[config.mk]
export PLATFORM = ihp-sg13g2
export DESIGN_NAME = complex_mult_pipe
export DESIGN_NICKNAME = d
export VERILOG_FILES = /design/src/rtl/complex_mult_pkg.sv /design/src/rtl/complex_mult_pipe_round_sat.sv /design/src/rtl/complex_mult_pipe.sv
export SDC_FILE = /design/constraint.sdc
export NUM_CORES = 2
export LEC_CHECK = 0
export BUFFER_PORTS_ARGS = -buffer_cell sg13g2_buf_4
export CORE_AREA = 24 24 508 511
export DETAILED_ROUTE_END_ITERATION = 7
export DIE_AREA = 0 0 532 535
export HOLD_SLACK_MARGIN = 0.05
export SYNTH_ARGS = -nofsm -noshare
export SYNTH_HDL_FRONTEND = slang
export SYNTH_HIERARCHICAL = 1
export SYNTH_SLANG_ARGS = --single-unit
[constraint.sdc]
create_clock -name clk -period 5 [get_ports clk]
set_clock_uncertainty 0.05 [all_clocks]
set_input_delay 0.25 -clock clk [delete_from_list [all_inputs] [get_ports clk]]
set_output_delay 0.25 -clock clk [all_outputs]
set_load 0.02 [all_outputs]
[src/rtl/complex_mult_pkg.sv]
// Shared types and helpers for the pipelined complex multiplier.
// round_sat works on a wide signed container so any legal parameter set fits.
package complex_mult_pkg;

    // Wide enough for FULL_W+1 with IN_W up to 64.
    localparam int MAX_W = 130;

    typedef struct packed {
        logic                    ovf;
        logic signed [MAX_W-1:0] value;
    } rs_t;

    function automatic int full_w(input int in_w);
        return 2 * in_w + 1;
    endfunction

    function automatic rs_t round_sat(input logic signed [MAX_W-1:0] value,
                                      input int                      shift,
                                      input logic                    round,
                                      input logic                    sat,
                                      input int                      out_w);
        logic signed [MAX_W-1:0] one;
        logic signed [MAX_W-1:0] sum;
        logic signed [MAX_W-1:0] scaled;
        logic signed [MAX_W-1:0] max_v;
        logic signed [MAX_W-1:0] min_v;
        logic signed [MAX_W-1:0] shl;
        rs_t                     r;
        one = {{(MAX_W-1){1'b0}}, 1'b1};
        sum = value;
        if (round && shift > 0)
            sum = value + (one << (shift - 1));
        scaled = sum >>> shift;
        max_v  = (one << (out_w - 1)) - one;
        min_v  = -(one << (out_w - 1));
        // Shifting up then arithmetically back keeps the low out_w bits, sign-extended.
        shl    = scaled <<< (MAX_W - out_w);
        r.ovf  = (scaled > max_v) || (scaled < min_v);
        if (r.ovf && sat)
            r.value = (scaled > max_v) ? max_v : min_v;
        else
            r.value = shl >>> (MAX_W - out_w);
        return r;
    endfunction

endpackage

[src/rtl/complex_mult_pipe_round_sat.sv]
// Output scaling for one result component: optional round half-up,
// arithmetic shift, then saturate or wrap into OUT_W bits.
module round_sat
    import complex_mult_pkg::*;
#(
    parameter int VAL_W = 33,
    parameter int OUT_W = 33,
    parameter int SHIFT = 0,
    parameter int ROUND = 0,
    parameter int SAT   = 1
) (
    input  logic signed [VAL_W-1:0] value,
    output logic signed [OUT_W-1:0] result,
    output logic                    ovf
);

    rs_t  rs;
    logic unused_hi;

    always_comb begin
        rs = complex_mult_pkg::round_sat(MAX_W'(value), SHIFT, ROUND != 0, SAT != 0, OUT_W);
    end

    assign result    = rs.value[OUT_W-1:0];
    assign ovf       = rs.ovf;
    assign unused_hi = ^rs.value[MAX_W-1:OUT_W];

endmodule

[src/rtl/complex_mult_pipe.sv]
// Three-stage pipelined complex multiplier (operands, products, add/scale)
// with optional conj(y) and a valid/ready stream on both sides.
module complex_mult_pipe
    import complex_mult_pkg::*;
#(
    parameter int IN_W  = 16,
    parameter int OUT_W = 33,
    parameter int SHIFT = 0,
    parameter int ROUND = 0,
    parameter int SAT   = 1
) (
    input  logic                    clk,
    input  logic                    n_reset,
    input  logic                    in_valid,
    output logic                    in_ready,
    input  logic signed [IN_W-1:0]  re_x,
    input  logic signed [IN_W-1:0]  im_x,
    input  logic signed [IN_W-1:0]  re_y,
    input  logic signed [IN_W-1:0]  im_y,
    input  logic                    conj_y,
    output logic                    out_valid,
    input  logic                    out_ready,
    output logic signed [OUT_W-1:0] re_z,
    output logic signed [OUT_W-1:0] im_z,
    output logic                    ovf
);

    localparam int FULL_W = full_w(IN_W);

    typedef struct packed {
        logic signed [IN_W-1:0] re;
        logic signed [IN_W-1:0] im;
    } cplx_t;

    typedef struct packed {
        logic signed [FULL_W-1:0] rr;
        logic signed [FULL_W-1:0] ii;
        logic signed [FULL_W-1:0] ir;
        logic signed [FULL_W-1:0] ri;
    } prod_t;

    // Handshake: a sample transfers on any edge where valid && ready are both high.
    // The whole pipeline advances together; it freezes only when a result is
    // waiting and downstream is not ready, so accept and consume may coincide.
    logic en;

    cplx_t s1_x;
    cplx_t s1_y;
    logic  s1_conj;
    logic  s1_valid;

    prod_t s2_p;
    logic  s2_conj;
    logic  s2_valid;

    logic signed [FULL_W-1:0] re_full;
    logic signed [FULL_W-1:0] im_full;
    logic signed [OUT_W-1:0]  re_q;
    logic signed [OUT_W-1:0]  im_q;
    logic                     ovf_re;
    logic                     ovf_im;

    assign en       = !out_valid || out_ready;
    assign in_ready = en;

    always_comb begin
        re_full = s2_p.rr - s2_p.ii;
        im_full = s2_p.ir + s2_p.ri;
        if (s2_conj) begin
            re_full = s2_p.rr + s2_p.ii;
            im_full = s2_p.ir - s2_p.ri;
        end
    end

    round_sat #(
        .VAL_W(FULL_W), .OUT_W(OUT_W), .SHIFT(SHIFT), .ROUND(ROUND), .SAT(SAT)
    ) u_rs_re (
        .value(re_full), .result(re_q), .ovf(ovf_re)
    );

    round_sat #(
        .VAL_W(FULL_W), .OUT_W(OUT_W), .SHIFT(SHIFT), .ROUND(ROUND), .SAT(SAT)
    ) u_rs_im (
        .value(im_full), .result(im_q), .ovf(ovf_im)
    );

    always_ff @(posedge clk or negedge n_reset) begin
        if (!n_reset) begin
            s1_x      <= '0;
            s1_y      <= '0;
            s1_conj   <= 1'b0;
            s1_valid  <= 1'b0;
            s2_p      <= '0;
            s2_conj   <= 1'b0;
            s2_valid  <= 1'b0;
            out_valid <= 1'b0;
            re_z      <= '0;
            im_z      <= '0;
            ovf       <= 1'b0;
        end else if (en) begin
            s1_valid <= in_valid;
            if (in_valid) begin
                s1_x.re <= re_x;
                s1_x.im <= im_x;
                s1_y.re <= re_y;
                s1_y.im <= im_y;
                s1_conj <= conj_y;
            end
            s2_valid <= s1_valid;
            if (s1_valid) begin
                s2_p.rr <= FULL_W'($signed(s1_x.re)) * FULL_W'($signed(s1_y.re));
                s2_p.ii <= FULL_W'($signed(s1_x.im)) * FULL_W'($signed(s1_y.im));
                s2_p.ir <= FULL_W'($signed(s1_x.im)) * FULL_W'($signed(s1_y.re));
                s2_p.ri <= FULL_W'($signed(s1_x.re)) * FULL_W'($signed(s1_y.im));
                s2_conj <= s1_conj;
            end
            out_valid <= s2_valid;
            ovf       <= s2_valid && (ovf_re || ovf_im);
            if (s2_valid) begin
                re_z <= re_q;
                im_z <= im_q;
            end
        end
    end

endmodule
Word level (Yosys, flattened, before mapping):

Cells that the tools add are included.

* output and inout port bits: 69
* bits in registers: 268
* bits of input ports: 69

* add/sub/neg operators: 4
* mux-type cells: 6
* $mul: 4
* reduce and logical (&&, ||, !) cells: 9
* order comparisons: 4

Operators with widths (count)
* $mux 33: 6
* $mul 16x16->32: 4
* $add 33x33->33: 2
* $gt 33x33->1 const B: 2
* $lt 33x33->1 const B: 2
* $sub 33x33->33: 2
* $reduce_and 2->1: 3
* $logic_or 1x1->1: 4
* $logic_and 1x1->1: 1
* $logic_not 1->1: 1

Logic depth before layout (Yosys ltp):

* word-level depth: 6
* gate-level depth with buffers: 42

Modules after synthesis:

The synthesis kept the hierarchy.

By module, submodules not included
* complex_mult_pipe: area each 116122.2 µm², instances 1, cells an instance 10438, seq. area each 12933.0 µm²
* round_sat: area each 254.0 µm², instances 2, cells an instance 35, seq. area each 0.0 µm²

Worst setup path before layout:

No wires, ideal clock.

* path type: reg-to-reg
* start point: reg s1_y[2] (netlist bit)
* end point: reg s2_p[31] (netlist bit)
* arrival time: 4.296 ns
* stages on the path, launching flop included: 38
* slack: 0.536 ns
* period minus slack after synthesis: 4.464 ns
* path through: dfrbpq_1 > buf_16 > buf_16 > nand2_2 > xor2_1 > xnor2_1 > xnor2_1 > xnor2_1 > xor2_1 > xnor2_1 > xnor2_1 > xor2_1 > a21oi_1 > a221oi_1 > or2_1 > a221oi_1 > o21ai_1 > a21o_1 > (+2 left out) > a221oi_1 > buf_4 > a21o_1 > o21ai_1 > buf_8 > a21oi_2 > nor2_2 > nor2_2 > or3_1 > a221oi_1 > nor2_2 > o21ai_1 > a21oi_2 > a221oi_1 > nor4_2 > o21ai_1 > xnor2_1 > mux2_1

* longest elaborated chain between the ends: 1

RTL lines
* from (decl): line complex_mult_pipe.sv:48 `cplx_t s1_y;`
* $mul 16x16->32: line complex_mult_pipe.sv:114 `s2_p.ri <= FULL_W'($signed(s1_x.re)) * FULL_W'($signed(s1_y.im));`
* to (decl): line complex_mult_pipe.sv:52 `prod_t s2_p;`

Every way passes these cells.
A chain may end at the register's enable or synchronous reset.

Worst setup path after layout:

* start point: reg s1_x[16] (netlist bit)
* end point: reg s2_p[117] (netlist bit)

* longest elaborated chain between the ends: 1

RTL lines
* from (decl): line complex_mult_pipe.sv:47 `cplx_t s1_x;`
* $mul 16x16->32: line complex_mult_pipe.sv:111 `s2_p.rr <= FULL_W'($signed(s1_x.re)) * FULL_W'($signed(s1_y.re));`

Every way passes these cells.

==> flow_summary.ini <==
[outcome]
outcome = finished, violations left
violations = fanout limit, setup timing

[logic_synthesis]
synth_ff_type = dfrbpq_1
synth_fp_nets = 10600
seq_area_frac_synth_pct = 11.1
postSynthAreaPerCell_um2 = 11.1
ys_types = 39
syn_area_mm2 = 0.117
synth_warnings = 5
ys_ff_latch = 264
synthCells = 10500

[detailed_routing]
drc_errors = 0
drtPass1Iterations = 6
drt_wl_total_um = 292000
wl_per_cell_um = 26.1
routed_via_density = 6.08
drt_iter0_markers = 4641
vias = 68100
drtAntennaViolNets = 0

[cts]
path_clk_slew_ns = 0.03
clock_latency_ns = 0.33
cts_tree = done
clockBufferDepth = 3
cts.sinks = 264
cts_buffers = 42
cts-htree-levels = 3
ctsRootBufferMaster = buf_16

[die]
io_pins = 138
start_util_pct = 49.8
die_area_mm2 = 0.285
fp.dieW_um = 532
die_h_um = 535
core_area_mm2 = 0.234
taps = 0
rows = 128

[finish]
fin_util_pct = 53.3
mostFrequentLayoutCells = nand2_1 (1863), xnor2_1 (1797), buf_1 (1268), o21ai_1 (1154), nor2_1 (804)
area_delta_synth_final_pct = 7.08
post-route-cell-area_mm2 = 0.125
fin_nets = 11300
fillers = 14200
final_common_cell = nand2_1
drive_above_1_share_pct = 6.27

[global_routing]
grt_max_degree = 9
grt_pass1_wl_um = 429000
grt_pass1_vias = 62300
antenna_found_initial = 0
track_usage_pct = 12.6
overflow = 0

[timing]
setup_viol = 1
timing.max_slew.rel_slack_pct = 72.2
fmax_ghz = 0.195
fanout_violations = 1
drv_slew = 0
rsz0062_at_grt = true
worst_pin_slew_ns = 0.698
worst_slack_ns = -0.125
min_period_over_period_pct = 103
min_period_ns = 5.13
hold_viol = 0

[run]
drv_cap = 0

[hold_path]
hold_depth = 2
worstHoldPathType = in2reg

[setup_path]
start_kind = flop
end_kind = flop
crit_fanout = 7
cp.arrival_ns = 5.27
slowest_stage = dfrbpq_2
worst-r2r-cell-count = 44
cp_slowest_stage_delay_ns = 0.25
cp.required_ns = 5.14
rrSetupSlack_ns = -0.13
path_common_cell = buf_1
path_class = reg2reg

[placement]
routabilityCongestion = 0.528
io_buffer_count = 137
placed_area_mm2 = 0.118
hpwlAfterDp_um = 248000
## synth_stat cells, types with 84 or more instances
master,number,share of area (%)
nand2_1,1899,12
xnor2_1,1797,22
o21ai_1,1154,9.0
buf_1,857,5.3
nor2_1,816,5.1
a21oi_1,591,4.6
xor2_1,540,6.7
and2_1,312,2.4
or2_1,271,2.1
dfrbpq_1,264,11
nand2b_1,256,2.0
inv_1,253,1.2
a21o_1,188,2.0
nor2b_1,176,1.4
mux2_1,160,2.5
nand3_1,148,1.2
buf_2,135,1.1
a22oi_1,128,1.2
a221oi_1,84,1.0
buf_4,84,1.0
## layout make-up
cell class	count	area, µm²	area share (%)
repair buffers	1798	16500	13.2
inverters	254	1380	1.11
multi-input cells	8822	91800	73.5
clock buffers	49	2220	1.78
diodes	1	5.44	0.00436
tie cells	2	14.5	0.0116
flip-flops and latches	264	13000	10.4
## worst max-delay path: cells and delay by family (launching register included)
family          cells  cell delay, ns
buf+inv            25            2.05
compound gates      8            1.02
xor+xnor            5            0.90
simple gates        5            0.59
mux                 1            0.15
flops               1            0.25
## sequential cells by signal, summed over array words and instances, names as in the netlist
| register | flops |
|---|---|
| ovf | 1 |
| s2_conj | 1 |
| s1_valid | 1 |
| s1_x | 32 |
| re_z | 33 |
| out_valid | 1 |
| im_z | 33 |
| s1_conj | 1 |
| s2_valid | 1 |
| s1_y | 32 |
| s2_p | 128 |
## timing repair
item | 4_1_cts | 5_1_grt
endpoints found under the hold margin | 62 | 1
hold buffers | 62 | 1
pin swaps | 2 | 337
endpoints found under the setup margin | 8 | 34
setup buffers | 2 | 289
gates resized for setup | 2 | 313
## metrics by stage
step / hold slack [ns] / TNS, ns / setup slack, ns / instances
after floorplan: 0.212 / 0 / 0.536 / 10500
after global placement: 0.227 / 0 / 0.0239 / 10800
after detailed placement: 0.232 / -0.445 / -0.177 / 10800
after CTS: 0.0596 / -0.0240 / -0.0240 / 10900
after global routing: 0.0621 / -2.15 / -0.362 / 11200
final: 0.143 / -0.125 / -0.125 / 11200
## cell families after synthesis
| group | count (synthesis) | synth area share [%] |
|---|---|---|
| flip-flops | 264 | 11.1 |
| XOR/XNOR | 2337 | 29.1 |
| multiplexers | 160 | 2.49 |
| other | 2 | 0.0124 |
| AND/OR/NAND/NOR | 4167 | 28.7 |
| buffers and inverters | 1420 | 10.6 |
| AO/OA/AOI/OAI | 2158 | 18.0 |
## worst paths after layout
check / startpoint / end
min in group asynchronous: n_reset / s2_p[40]
worst max register to register: s1_x[16] / s2_p[117]
worst min register to register: s2_p[9] / s2_p[9]
worst max-delay path: s1_x[16] / s2_p[117]
worst min-delay path: re_x[2] / s1_x[18]
max in group asynchronous: n_reset / s1_y[9]
## per-layer routing
layer   track usage [%]  share of wire, %  routed length (µm)
Metal2             29.6                48              140000
Metal3             20.8                44              130000
Metal4            0.762               7.5               22000
Metal5           0.0297              0.20                 591
Power is not shown: default switching activity piles up to over one toggle a cycle in this logic, so the estimate is an artifact.
